### config.mk
export PLATFORM = ihp-sg13g2
export DESIGN_NAME = receiver_control
export DESIGN_NICKNAME = d
export VERILOG_FILES = /design/src/rtl/receiver_control.sv
export SDC_FILE = /design/constraint.sdc
export NUM_CORES = 1
export LEC_CHECK = 0
export BUFFER_PORTS_ARGS = -buffer_cell sg13g2_buf_2
export CORE_UTILIZATION = 25
export DETAILED_ROUTE_END_ITERATION = 7
export MAX_ROUTING_LAYER = Metal4
export PLACE_DENSITY = 0.39
export RECOVER_POWER = 25
export SLEW_MARGIN = 20
export SYNTH_ARGS = -nofsm -noshare
export SYNTH_HDL_FRONTEND = slang
export SYNTH_SLANG_ARGS = --single-unit
export TNS_END_PERCENT = 50
### constraint.sdc
create_clock -name clk -period 3.45 [get_ports clk]
set_clock_uncertainty 0.2 [all_clocks]
set_input_delay 0.69 -clock clk [delete_from_list [all_inputs] [get_ports clk]]
set_output_delay 0.69 -clock clk [all_outputs]
set_load 0.005 [all_outputs]
### src/rtl/receiver_control.sv
// Receiver side of the Request/Ack serial link: grants words, deserializes 16 bits MSB first
// into a first-word-fall-through FIFO. Optional odd-parity check under RECEIVER_PARITY_EN.
module receiver_control #(
    parameter int unsigned DEPTH = 16,
    parameter int unsigned AW    = 4
) (
    input  logic          clk,
    input  logic          Reset,
    input  logic          Request,
    input  logic          sdrDataIn,
    input  logic          read,
    output logic          Ack,
    output logic [15:0]   rcvData,
    output logic          empty,
    output logic          full,
    output logic [AW:0]   count,
    output logic          parityErr
);

`ifdef RECEIVER_PARITY_EN
    typedef enum logic [2:0] {IDLE, ACK, SHIFT, PARITY, STORE} state_t;
`else
    typedef enum logic [2:0] {IDLE, ACK, SHIFT, STORE} state_t;
`endif

    localparam logic [AW:0]   DepthCnt = (AW+1)'(DEPTH);
    localparam logic [AW:0]   CntOne   = (AW+1)'(1);
    localparam logic [AW-1:0] PtrOne   = AW'(1);

    state_t          state_q, state_d;
    logic [15:0]     shreg_q;
    logic [3:0]      bitcnt_q;
    logic [15:0]     mem [DEPTH];
    logic [AW-1:0]   wptr_q, rptr_q;
    logic [AW:0]     count_q, count_d;
    logic            empty_q, full_q;
    logic            wr_en, rd_en;

    assign wr_en = (state_q == STORE);
    assign rd_en = read && !empty_q;

    // Only one word is ever in flight and it is stored before IDLE, so count alone tells space.
    always_comb begin
        state_d = state_q;
        Ack     = 1'b0;
        unique case (state_q)
            IDLE:  if (Request && (count_q < DepthCnt)) state_d = ACK;
            ACK: begin
                Ack     = 1'b1;
                state_d = SHIFT;
            end
            SHIFT: begin
                if (bitcnt_q == 4'd15) begin
`ifdef RECEIVER_PARITY_EN
                    state_d = PARITY;
`else
                    state_d = STORE;
`endif
                end
            end
`ifdef RECEIVER_PARITY_EN
            PARITY: state_d = STORE;
`endif
            STORE: state_d = IDLE;
            default: state_d = IDLE;
        endcase
    end

    always_comb begin
        count_d = count_q;
        unique case ({wr_en, rd_en})
            2'b10:   count_d = count_q + CntOne;
            2'b01:   count_d = count_q - CntOne;
            default: count_d = count_q;
        endcase
    end

    always_ff @(posedge clk) begin
        if (Reset) begin
            state_q  <= IDLE;
            shreg_q  <= '0;
            bitcnt_q <= '0;
            wptr_q   <= '0;
            rptr_q   <= '0;
            count_q  <= '0;
            empty_q  <= 1'b1;
            full_q   <= 1'b0;
            for (int i = 0; i < int'(DEPTH); i++) mem[i] <= '0;
        end else begin
            state_q <= state_d;
            if (state_q == ACK) bitcnt_q <= '0;
            if (state_q == SHIFT) begin
                shreg_q  <= {shreg_q[14:0], sdrDataIn};
                bitcnt_q <= bitcnt_q + 4'd1;
            end
            if (wr_en) begin
                mem[wptr_q] <= shreg_q;
                wptr_q      <= wptr_q + PtrOne;
            end
            if (rd_en) rptr_q <= rptr_q + PtrOne;
            count_q <= count_d;
            empty_q <= (count_d == '0);
            full_q  <= (count_d == DepthCnt);
        end
    end

`ifdef RECEIVER_PARITY_EN
    logic perr_q;

    // Odd parity: data bits XOR parity bit must be 1.
    always_ff @(posedge clk) begin
        if (Reset) begin
            perr_q <= 1'b0;
        end else if ((state_q == PARITY) && !(^{shreg_q, sdrDataIn})) begin
            perr_q <= 1'b1;
        end
    end

    assign parityErr = perr_q;
`else
    assign parityErr = 1'b0;
`endif

    assign rcvData = mem[rptr_q];
    assign empty   = empty_q;
    assign full    = full_q;
    assign count   = count_q;

endmodule

### ihp-sg13g2_excerpts/config.mk
# Excerpt of ihp-sg13g2/config.mk
# A value set with ?= is a default, which the design's own settings replace.
export DONT_USE_CELLS += \
sg13g2_lgcp_1 \
sg13g2_sighold \
sg13g2_slgcp_1 \
sg13g2_dfrbp_2
export IO_PLACER_V ?= Metal2
export IO_PLACER_H ?= Metal3
export MIN_ROUTING_LAYER    ?= Metal2
export MAX_ROUTING_LAYER    ?= Metal5
### ihp-sg13g2_excerpts/tech.lef
# Excerpt of ihp-sg13g2/lef/sg13g2_tech.lef
LAYER Metal1
  TYPE ROUTING ;
  DIRECTION HORIZONTAL ;
  PITCH 0.42 ;
  WIDTH 0.16 ;
END Metal1
LAYER Metal2
  TYPE ROUTING ;
  DIRECTION VERTICAL ;
  PITCH 0.48 ;
  WIDTH 0.20 ;
END Metal2
LAYER Metal3
  TYPE ROUTING ;
  DIRECTION HORIZONTAL ;
  PITCH 0.42 ;
  WIDTH 0.20 ;
END Metal3
LAYER Metal4
  TYPE ROUTING ;
  DIRECTION VERTICAL ;
  PITCH 0.48 ;
  WIDTH 0.20 ;
END Metal4
LAYER Metal5
  TYPE ROUTING ;
  DIRECTION HORIZONTAL ;
  PITCH 0.42 ;
  WIDTH 0.20 ;
END Metal5
# Excerpt of ihp-sg13g2/lef/sg13g2_stdcell.lef
SITE CoreSite
  CLASS CORE ;
  SIZE 0.48 BY 3.78 ;
END CoreSite
### ihp-sg13g2_excerpts/setRC.tcl
# Excerpt of ihp-sg13g2/setRC.tcl
# kohm/um and pF/um, for estimates until the routed wires are extracted.
set_layer_rc -layer Metal2 -resistance 2.53519E-03 -capacitance 1.69121E-04
set_layer_rc -layer Metal3 -resistance 1.54329E-03 -capacitance 1.82832E-04
set_layer_rc -layer Metal4 -resistance 6.31424E-04 -capacitance 1.66454E-04
set_layer_rc -layer Metal5 -resistance 6.84051E-04 -capacitance 8.57431E-05
set_wire_rc -signal -resistance 2.07259E-03 -capacitance 1.73072E-04
set_wire_rc -clock -resistance 2.48603E-03 -capacitance 1.44812E-04
### ihp-sg13g2_excerpts/cells.lib
/* Excerpt of the cell library that the flow read, with its values unchanged. It holds, for a
   selection of cell families, the type with the most instances after synthesis of the first run.
   Some cells of the worst setup path after synthesis of the first run are included. Some of that
   path's arcs have their delay table, in full. Further tables are examples, with their first few
   index points only. Other cells, attributes and tables are omitted. */
/* ihp-sg13g2/lib/sg13g2_stdcell_typ_1p20V_25C.lib */
library (sg13g2_stdcell_typ_1p20V_25C) {
  delay_model : table_lookup;
  capacitive_load_unit (1,pf);
  leakage_power_unit : "1pW";
  time_unit : "1ns";
  voltage_unit : "1V";
  input_threshold_pct_fall : 50;
  input_threshold_pct_rise : 50;
  nom_temperature : 25;
  nom_voltage : 1.2;
  output_threshold_pct_fall : 50;
  output_threshold_pct_rise : 50;
  slew_lower_threshold_pct_fall : 20;
  slew_lower_threshold_pct_rise : 20;
  slew_upper_threshold_pct_fall : 80;
  slew_upper_threshold_pct_rise : 80;
  operating_conditions (sg13g2_stdcell_typ_1p20V_25C) {
    process : 1;
    temperature : 25;
    voltage : 1.2;
  }
  lu_table_template (TIMING_DELAY_7x7ds1) {
    variable_1 : input_net_transition;
    variable_2 : total_output_net_capacitance;
  }
  power_lut_template (passive_POWER_7x1ds1) {
    variable_1 : input_transition_time;
  }
  cell (sg13g2_dfrbpq_1) {
    area : 48.9888;
    cell_leakage_power : 510.516;
    pin (Q) {
      direction : "output";
      function : "IQ";
      timing () {
        related_pin : "CLK";
        timing_sense : non_unate;
        timing_type : rising_edge;
        cell_rise (TIMING_DELAY_7x7ds1) {
          index_1 ("0.0186, 0.0966, 0.174, 0.3294, 0.6408, 1.263, 2.5074");
          index_2 ("0.001, 0.0234, 0.039, 0.0648, 0.108, 0.18, 0.3");
          values ( \
            "0.156312, 0.221556, 0.264872, 0.336742, 0.456284, 0.655461, 0.98727", \
            "0.193883, 0.259702, 0.303134, 0.374646, 0.494267, 0.693571, 1.02603", \
            "0.219552, 0.28525, 0.328671, 0.400172, 0.519756, 0.718981, 1.05283", \
            "0.258003, 0.323679, 0.367198, 0.438686, 0.558207, 0.75734, 1.0894", \
            "0.313349, 0.378983, 0.422406, 0.494019, 0.613563, 0.812697, 1.14462", \
            "0.389671, 0.455303, 0.498808, 0.570266, 0.689911, 0.889149, 1.22102", \
            "0.492522, 0.55849, 0.601935, 0.673454, 0.793027, 0.992345, 1.32417" \
          );
        }
      }
    }
    pin (CLK) {
      direction : "input";
      capacitance : 0.00276968;
      internal_power () {
        rise_power (passive_POWER_7x1ds1) {
          index_1 ("0.0186, 0.0966, 0.174");
          values ( \
            "0.0110468, 0.0106605, 0.0106869" \
          );
        }
      }
    }
    pin (D) {
      direction : "input";
      capacitance : 0.00141962;
    }
    pin (RESET_B) {
      direction : "input";
      capacitance : 0.00508666;
    }
    ff (IQ,IQN) {
      clear : "RESET_B'";
      clocked_on : "CLK";
      next_state : "D";
    }
  }
  cell (sg13g2_nand2_1) {
    area : 7.2576;
    cell_leakage_power : 81.2456;
    pin (Y) {
      direction : "output";
      function : "!(A*B)";
      timing () {
        related_pin : "B";
        timing_sense : negative_unate;
        timing_type : combinational;
        cell_fall (TIMING_DELAY_7x7ds1) {
          index_1 ("0.0186, 0.0966, 0.174, 0.3294, 0.6408, 1.263, 2.5074");
          index_2 ("0.001, 0.0234, 0.039, 0.0648, 0.108, 0.18, 0.3");
          values ( \
            "0.0350609, 0.128175, 0.191859, 0.297118, 0.473446, 0.766725, 1.25585", \
            "0.0596944, 0.16506, 0.229528, 0.335047, 0.5114, 0.805367, 1.2942", \
            "0.0739712, 0.196359, 0.264002, 0.370969, 0.547623, 0.84148, 1.33094", \
            "0.0923331, 0.247586, 0.323694, 0.43819, 0.618674, 0.913244, 1.40263", \
            "0.116725, 0.327295, 0.421046, 0.55329, 0.750662, 1.05624, 1.54838", \
            "0.151386, 0.445147, 0.56843, 0.735453, 0.970356, 1.31214, 1.83084", \
            "0.202186, 0.606791, 0.781096, 1.00635, 1.30755, 1.72415, 2.31785" \
          );
        }
      }
    }
    pin (A) {
      direction : "input";
      capacitance : 0.00288593;
    }
    pin (B) {
      direction : "input";
      capacitance : 0.00297812;
    }
  }
  cell (sg13g2_o21ai_1) {
    area : 9.072;
    cell_leakage_power : 126.64;
    pin (Y) {
      direction : "output";
      function : "!((A1+A2)*B1)";
    }
    pin (A1) {
      direction : "input";
      capacitance : 0.00337155;
    }
    pin (A2) {
      direction : "input";
      capacitance : 0.0033406;
    }
    pin (B1) {
      direction : "input";
      capacitance : 0.00320963;
    }
  }
}
## Cells and area after synthesis of the first run, for the excerpt's cell types

Cells by type:

| cell type | count | area (um2) |
|---|---|---|
| nand2_1 | 429 | 3113.5 |
| dfrbpq_1 | 297 | 14549.7 |
| o21ai_1 | 261 | 2367.8 |
| types not in the excerpt (33) | 523 | 7610.1 |
| all cells | 1510 | 27641.1 |

## Cell delays on the worst setup path before layout of the first run

OpenSTA, ideal clock, no wires.

- Path type: register -> output
- Launch clock arrival: 0.0000 ns

Arc by arc:

| cell type | arc | transitions | input slew (ns) | load capacitance (pF) | cell delay (ns) | output arrival (ns) |
|---|---|---|---|---|---|---|
| dfrbpq_1 | CLK -> Q | rise -> rise | 0.0000 | 0.0027 | 0.1522 | 0.1522 |
| buf_2 | A -> X | rise -> rise | 0.0235 | 0.0538 | 0.1385 | 0.2907 |
| buf_2 | A -> X | rise -> rise | 0.1183 | 0.0983 | 0.2440 | 0.5346 |
| mux4_1 | S0 -> X | rise -> fall | 0.2084 | 0.0030 | 0.2753 | 0.8099 |
| a22oi_1 | A2 -> Y | fall -> rise | 0.0413 | 0.0031 | 0.0825 | 0.8924 |
| nand2_1 | B -> Y | rise -> fall | 0.0707 | 0.0050 | 0.0696 | 0.9620 |

- Arrival time: 0.9620 ns
- Data required time: 2.5600 ns
- Slack: 1.5980 ns

==> flow_summary.json, run 1 <==
{
  "clock_sinks": 297,
  "critPathTopFamily": "buffers and inverters",
  "routed_wl_um": 60000,
  "yosysTopAreaCell": "dfrbpq_1",
  "grt_pass1_wl_um": 89500,
  "clk_pin_slew_ns": 0.02,
  "final.setup.tns_ns": 0,
  "postCtsHoldBufs": 0,
  "rows": 87,
  "crit_arrival_ns": 2.04,
  "avgSynthCellArea_um2": 18.3,
  "end_kind": "output port",
  "hpwlAfterDp_um": 44500,
  "synthCells": 1510,
  "yosysWarningCount": 1,
  "metal2_length_um": 30600,
  "cts_resized": 0,
  "port_buffers": 28,
  "rsz0062_at_grt": "false",
  "wl_metal4_um": 301,
  "worst_path_max_delay_cell": "dfrbpq_1",
  "antenna_cells": 0,
  "final_core_util_pct": 29.3,
  "drc": 0,
  "hold_viol_final": 0,
  "core_area_um2": 109000,
  "cpPeakStageDelay_ns": 0.43,
  "htreeDepth": 3,
  "maxCapViolations": 0,
  "dpl-instance-area_um2": 29900,
  "path_class": "reg2out",
  "crit_path_start_kind": "register",
  "grt_pass1_vias": 11969,
  "fmax_ghz": 0.341,
  "antenna_found_initial": 0,
  "ir_worst_vdd_mv": 3.54,
  "grt_start_max_net_pins": 9,
  "cts_tree": "done",
  "synth_cell_types": 36,
  "viasPerCell": 5.65,
  "initial_core_util_pct": 25.3,
  "synthToLayoutAreaGrowth_pct": 15.8,
  "ys_ff_latch": 297,
  "hp-class": "reg2reg",
  "critPathMaxFanout": 8,
  "clock-root-buffer": "buf_16",
  "min_period_ns": 2.93,
  "place_ws_ns": 0.694,
  "fin_crit_sh_pct": 84.9,
  "ios": 30,
  "synth_seq_area_share_pct": 52.6,
  "global_route.usage.total_pct": 7.98,
  "first_pass_iters": 4,
  "final_area_um2": 32000,
  "drt-wirelength-per-cell_um": 30.9,
  "fin_nets": 1947,
  "well_tap_count": 0,
  "syn_area_um2": 27600,
  "worst-path-buf-inv": 3,
  "drv_fanout": 0,
  "place_congestion": 0.563,
  "clockBufferDepth": 3,
  "synth_area_leaders": "dfrbpq_1 (53%), nand2_1 (11%), mux4_1 (8.8%)",
  "path_cells": "buf_4 > buf_1 > mux4_1 > a22oi_1 > nand2_1 > buf_2",
  "gr-total-overflow": 0,
  "dr_wl_metal3_um": 29100,
  "die_area_um2": 135000,
  "cts_buffers": 47,
  "synth_top_area_share_pct": 52.6,
  "ant_nets": 0,
  "dr.first_iter.drc_count": 455,
  "holdWs_ns": 0.0897,
  "drv_slew": 0,
  "die_h_um": 368,
  "relSlewSlack_pct": 57.9,
  "clkLatencyLatePin_ns": 0.27,
  "status": "finished clean",
  "drive_gt1_share_pct": 12.8,
  "p_per_area_nw_per_um2": 264,
  "setup_viol": 0,
  "route.vias.total": 10986,
  "die_w_um": 368,
  "cts_setup_buffers": 0,
  "required_ns": 2.56,
  "tightest_slew_ns": 1.06,
  "power.leakage_nw": 4940,
  "timing.final.ws_setup_ns": 0.520
}
## area by class of cell
| type | instances | area (um^2) |
|---|---|---|
| repair buffers | 240 | 1880 |
| clock buffers | 50 | 2270 |
| flip-flops and latches | 297 | 14500 |
| fillers | 7331 | 77200 |
| clock inverters | 1 | 5.44 |
| inverters | 7 | 39.9 |
| multi-input cells | 1051 | 11100 |
| tie cells | 298 | 2160 |
## metrics by stage
step	cells	total power, mW
floorplan	1806	5.15
global placement	1893	5.27
detailed placement	1893	5.27
CTS	1944	8.52
global route	1944	8.68
finish	1944	8.44
## worst paths after layout
| check | to | slack (ns) | startpoint | cells past startpoint |
|---|---|---|---|---|
| worst max-delay path | rcvData[3] | 0.52 | register | 6 |
| worst min register to register | mem[5][9]$_SDFFCE_PN0P_ | 0.09 | mem[5][9]$_SDFFCE_PN0P_ | 2 |
| worst max register to register | mem[10][15]$_SDFFCE_PN0P_ | 0.97 | state_q[0]$_SDFFE_PP0P_ | 6 |
| worst min-delay path | mem[5][9]$_SDFFCE_PN0P_ | 0.09 | mem[5][9]$_SDFFCE_PN0P_ | 2 |
## tightest hold or removal path, cell delays in order (launching register included)
cell and delay (ns):
dfrbpq_1 0.17, nand2_1 0.04, o21ai_1 0.05
## power breakdown
part	internal, mW	switching, mW
combinational	0.246	0.233
sequential	4.71	0.0287
clock	2.11	1.11
total	7.07	1.37
## synth_stat cells
cell type	instances
nand2_1	429
dfrbpq_1	297
o21ai_1	261
nand2_2	141
buf_1	64
mux4_1	64
buf_2	53
a22oi_1	34
buf_8	33
a21oi_1	24
nor2_1	16
nor4_2	16
and2_1	7
nand3_1	7
nor2b_1	7
nor3_1	7
inv_1	6
xor2_1	6
nand2b_1	5
xnor2_1	5
nand4_1	4
and3_1	3
nand2b_2	3
a221oi_1	2
buf_4	2
nand3b_1	2
nor4_1	2
or2_1	2
a21o_1	1
and4_1	1
buf_16	1
inv_2	1
or3_1	1
or4_1	1
tiehi	1
tielo	1
## state kept, by name, summed over array words and instances, names as in the netlist, named ones only
name,cells
mem,256
shreg_q,16
count,5
bitcnt_q,4
rptr_q,4
wptr_q,4
state_q,2
empty,1
full,1
## cells by family after synthesis
group / count (synthesis) / share of synthesized area [%]
AOI/OAI and AO/OA: 322 / 10.8
xor gates and xnor gates: 11 / 0.578
buffers and inverters: 160 / 6.65
DFF: 297 / 52.6
muxes: 64 / 8.82
other: 2 / 0.0525
and+or+nand+nor: 654 / 20.4
## metal layers
layer | up-vias | track usage [%] | part of all wire (%)
Metal4 | 0 | 0 | 0.50
Metal5 | - | - | 0
Metal3 | 54 | 10.4 | 48
Metal2 | 4961 | 12.9 | 51
Metal1 | 5971 | - | -
## cells in the final DEF, fill, tap and decap left out, types with 7 or more instances in the layout
master	n
mux4_1	64
and2_1	7
buf_1	188
inv_1	7
nand2_1	433
nor2b_1	7
buf_2	45
a21oi_1	24
dfrbpq_1	297
tiehi	297
nand2_2	137
a22oi_1	34
nor4_1	12
buf_16	50
o21ai_1	261
nor2_1	16
nor3_1	7
nand3_1	7
(Power assumes the default switching activity.)
==> inputs of run 2 (changes only) <==
--- a/config.mk
+++ b/config.mk
@@ -9,7 +9,7 @@
 export CORE_UTILIZATION = 25
 export DETAILED_ROUTE_END_ITERATION = 7
 export MAX_ROUTING_LAYER = Metal4
-export PLACE_DENSITY = 0.39
+export PLACE_DENSITY = 0.41
 export RECOVER_POWER = 25
 export SLEW_MARGIN = 20
 export SYNTH_ARGS = -nofsm -noshare
==> constraint.sdc (replaced) <==
create_clock -name clk -period 2.53 [get_ports clk]
set_clock_uncertainty 0.2 [all_clocks]
set_input_delay 0.506 -clock clk [delete_from_list [all_inputs] [get_ports clk]]
set_output_delay 0.506 -clock clk [all_outputs]
set_load 0.005 [all_outputs]
==> run 2 against run 1 <==
- critical path depth did not move
- global-route usage fell by 0.19 points
- flip-flop and latch count unchanged
- hold slack about the same
- core utilization grew 0.27 points
- clock power is 36% higher
- wire length fell by 2.8%
==> flow_summary.json, run 2 (synthesis gave the netlist of run 1 again) <==
{
  "ir_worst_vdd_mv": 10.9,
  "ios": 30,
  "drc": 0,
  "p_per_area_nw_per_um2": 356,
  "postCtsHoldBufs": 0,
  "end_kind": "output port",
  "route.vias.total": 10995,
  "multi_input_area_um2": 11100,
  "clk_pin_slew_ns": 0.02,
  "mostFrequentLayoutCell": "nand2_1",
  "rsz0062_at_grt": "false",
  "antenna_found_initial": 0,
  "dr_wl_metal3_um": 28300,
  "htreeDepth": 3,
  "worst_path_max_delay_cell": "dfrbpq_1",
  "min_period_ns": 2.32,
  "final_cell_mix": "nand2_1 (430), dfrbpq_1 (297), tiehi (297)",
  "setup_viol": 0,
  "routed_wl_um": 58300,
  "fillCellCount": 7252,
  "maxCapViolations": 0,
  "well_tap_count": 0,
  "grt_pass1_vias": 12002,
  "drt-wirelength-per-cell_um": 29.7,
  "die_w_um": 368,
  "relSlewSlack_pct": 82.8,
  "drv_fanout": 0,
  "cpPeakStageDelay_ns": 0.34,
  "cts_buffers": 47,
  "global_route.usage.total_pct": 7.79,
  "top_register": "mem",
  "min_from": "mem[7][4]$_SDFFCE_PN0P_",
  "drive_gt1_share_pct": 13.4,
  "clock_sinks": 297,
  "fmax_ghz": 0.430,
  "rows": 87,
  "fin_crit_sh_pct": 91.9,
  "final.setup.tns_ns": 0,
  "crit_arrival_ns": 1.62,
  "critPathMaxFanout": 8,
  "path_class": "reg2out",
  "dp_cells": 1912,
  "clkLatencyLatePin_ns": 0.28,
  "routed.top_layer": "Metal4",
  "final_core_util_pct": 29.6,
  "clock-root-buffer": "buf_16",
  "largest_reg_flops": 256,
  "power_mw": 11.5,
  "synthToLayoutAreaGrowth_pct": 16.9,
  "crit_path_start_kind": "register",
  "dr.first_iter.drc_count": 382,
  "clockBufferDepth": 3,
  "port_buffers": 28,
  "cts_resized": 0,
  "place_congestion": 0.563,
  "viasPerCell": 5.60,
  "antenna_cells": 0,
  "seq_area_um2": 14500,
  "timing.final.ws_setup_ns": 0.205,
  "dpl-instance-area_um2": 30200,
  "first_pass_iters": 6,
  "initial_core_util_pct": 25.3,
  "holdWs_ns": 0.0895,
  "path_cells": "buf_8 > buf_4 > mux4_1 > a22oi_1 > nand2_1 > buf_2",
  "grt_start_max_net_pins": 9,
  "metal2_length_um": 29900,
  "die_h_um": 368,
  "cts_tree": "done",
  "power.leakage_nw": 4940,
  "core_area_um2": 109000,
  "cts_setup_buffers": 0,
  "hpwlAfterDp_um": 43600,
  "hold_viol_final": 0,
  "wl_metal4_um": 113,
  "status": "finished clean",
  "tightest_slew_ns": 0.432,
  "hp-class": "reg2reg",
  "grt_pass1_wl_um": 88300,
  "gr-total-overflow": 0,
  "required_ns": 1.82,
  "fin_cells": 1963,
  "ant_nets": 0,
  "drv_slew": 0,
  "die_area_um2": 135000,
  "fin_nets": 1966,
  "r2r-start": "state_q[1]$_SDFFE_PP0P_",
  "place_ws_ns": 0.293,
  "final_area_um2": 32300
}
[run 2: final timing paths]
check                                  end  slack, ns  cells after the start
setup / recovery                rcvData[4]       0.21                      6
hold / removal     mem[7][4]$_SDFFCE_PN0P_       0.09                      2
setup reg to reg  mem[13][9]$_SDFFCE_PN0P_       0.61                      7
hold reg to reg    mem[7][4]$_SDFFCE_PN0P_       0.09                      2
[run 2: report_power, final]
group	internal (mW)	total, mW	switching [mW]
Combinational	0.348	0.664	0.316
Sequential	6.43	6.46	0.0385
Clock	2.88	4.39	1.51
[run 2: metal layers]
metal   vias to the layer above  GRT usage, %
Metal2                     4943          12.6
Metal1                     6011             -
Metal3                       41          10.1
Metal5                        -             -
Metal4                        0             0
[run 2: area by class of cell]
type	count	area share [%]
Inverter	7	0.124
Tie cell	298	6.69
Timing Repair Buffer	259	6.64
Clock buffer	50	7.02
Sequential cell	297	45.0
Clock inverter	1	0.0168
Multi-Input combinational cell	1051	34.5
[run 2: worst max-delay path, delay by kind of cell, from the launching register on]
family                 cells  cell delay (ns)
AOI/OAI and AO/OA          1             0.11
buffers and inverters      3             0.48
DFF                        1             0.34
muxes                      1             0.26
and+or+nand+nor            1             0.17
==> inputs of run 3 (changes only) <==
==> constraint.sdc (replaced) <==
create_clock -name clk -period 2.53 [get_ports clk]
set_clock_uncertainty 0.2 [all_clocks]
set_input_delay 0.6325 -clock clk [delete_from_list [all_inputs] [get_ports clk]]
set_output_delay 0.6325 -clock clk [all_outputs]
set_load 0.005 [all_outputs]
==> run 3 against run 2 <==
- first-iteration DRC count is 6.5% lower
- clock power hardly changed
- register-to-register slack worse by 0.06 ns
- sequential power hardly changed
- critical path depth stayed put
- hold slack hardly changed
- largest power group unchanged
==> flow_summary.json, run 3 (synthesis gave the netlist of run 1 again) <==
{
  "first_pass_iters": 4,
  "fin_crit_sh_pct": 93.0,
  "well_tap_count": 0,
  "wl_metal4_um": 304,
  "drt-wirelength-per-cell_um": 29.3,
  "clk_pin_slew_ns": 0.02,
  "fmax_ghz": 0.425,
  "drive_gt1_share_pct": 13.5,
  "dr.first_iter.drc_count": 357,
  "final_core_util_pct": 29.5,
  "die_w_um": 368,
  "hold_viol_final": 0,
  "path_class": "reg2out",
  "die_area_um2": 135000,
  "initial_core_util_pct": 25.3,
  "antenna_found_initial": 0,
  "core_area_um2": 109000,
  "crit_path_start_kind": "register",
  "cpMostUsedCell": "buf_2",
  "antenna_cells": 0,
  "crit_arrival_ns": 1.52,
  "swShare_pct": 16.1,
  "drv_slew": 0,
  "ant_nets": 0,
  "critPathMaxFanout": 8,
  "setup_viol": 0,
  "routed_wl_um": 57600,
  "required_ns": 1.70,
  "grt_start_max_net_pins": 9,
  "cts_tree": "done",
  "ir_worst_vdd_mv": 11.6,
  "drv_fanout": 0,
  "min_period_ns": 2.35,
  "grt_pass1_vias": 11796,
  "tightest_slew_ns": 0.395,
  "final.setup.tns_ns": 0,
  "top_register": "mem",
  "hp-class": "reg2reg",
  "port_buffers": 28,
  "place_congestion": 0.561,
  "final_cell_mix": "nand2_1 (428), dfrbpq_1 (297), tiehi (297)",
  "clockBufferDepth": 3,
  "htreeDepth": 3,
  "metal2_length_um": 28700,
  "largest_reg_flops": 256,
  "rsz0062_at_grt": "false",
  "pwr-share-comb_pct": 5.8,
  "global_route.usage.total_pct": 7.68,
  "cts_resized": 0,
  "relSlewSlack_pct": 84.2,
  "rows": 87,
  "die_h_um": 368,
  "dr_wl_metal3_um": 28600,
  "cts_buffers": 47,
  "p_seq_share_pct": 56.1,
  "p_per_area_nw_per_um2": 357,
  "status": "finished clean",
  "mostFrequentLayoutCell": "nand2_1",
  "clock-root-buffer": "buf_16",
  "cts_setup_buffers": 0,
  "viasPerCell": 5.62,
  "synthToLayoutAreaGrowth_pct": 16.6,
  "maxCapViolations": 0,
  "fin_nets": 1967,
  "end_kind": "output port",
  "drc": 0,
  "clkLatencyLatePin_ns": 0.28,
  "route.vias.total": 11030,
  "worst_path_max_delay_cell": "mux4_1",
  "ios": 30,
  "power.leakage_nw": 4940,
  "power.internal_mw": 9.64,
  "grt_pass1_wl_um": 86700,
  "postCtsHoldBufs": 0,
  "clock_sinks": 297,
  "hpwlAfterDp_um": 42900,
  "clockPowerShare_pct": 38.1,
  "path_cells": "buf_2 > buf_1 > mux4_1 > a22oi_1 > nand2_1 > buf_2",
  "gr-total-overflow": 0,
  "cpPeakStageDelay_ns": 0.29,
  "p_sw_mw": 1.86
}
==> run 3: final timing paths <==
path | slack [ns] | start | endpoint | cells past startpoint
max | 0.18 | register | rcvData[0] | 6
max reg2reg | 0.55 | state_q[1]$_SDFFE_PP0P_ | mem[3][11]$_SDFFCE_PN0P_ | 7
min | 0.09 | mem[6][13]$_SDFFCE_PN0P_ | mem[6][13]$_SDFFCE_PN0P_ | 2
min reg2reg | 0.09 | mem[6][13]$_SDFFCE_PN0P_ | mem[6][13]$_SDFFCE_PN0P_ | 2
==> run 3: area by class of cell <==
class	instances	area [um^2]
Sequential cell	297	14500
Timing Repair Buffer	260	2100
Clock buffer	50	2270
Fill cell	7262	77000
Inverter	7	39.9
Clock inverter	1	5.44
Tie cell	298	2160
Multi-Input combinational cell	1051	11100
==> run 3: power groups by stage <==
stage | Sequential, mW | Clock [mW] | Combinational (mW)
floorplan | 6.50 | 0 | 0.526
global placement | 6.51 | 0 | 0.675
detailed placement | 6.51 | 0 | 0.675
CTS | 6.45 | 4.47 | 0.677
global route | 6.46 | 4.66 | 0.724
finish | 6.45 | 4.38 | 0.665
==> run 3: layer usage <==
metal | global-route usage (%) | up-vias | share of wire [%]
Metal1 | - | 6014 | -
Metal2 | 12.0 | 4961 | 50
Metal3 | 10.3 | 55 | 50
Metal4 | 0.0372 | 0 | 0.53
Metal5 | - | - | 0
==> run 3: worst max-delay path: cells and delay by family, from the launching register on <==
| family | cells | cell delay, ns |
|---|---|---|
| buf+inv | 3 | 0.54 |
| mux | 1 | 0.29 |
| flops | 1 | 0.19 |
| compound gates | 1 | 0.12 |
| simple gates | 1 | 0.12 |
==> run 3: per-stage QoR <==
step	worst slack (ns)	hold slack (ns)	instance area (um^2)	std cells	power, mW
after detailed placement	0.297	0.0850	30200	1913	7.18
final	0.176	0.0895	32200	1964	11.5
after global placement	0.311	0.0821	30200	1913	7.18
after global routing	0.0100	0.105	32200	1964	11.8
after CTS	0.00579	0.0926	32400	1964	11.6
after floorplan	0.735	0.0718	29800	1806	7.02
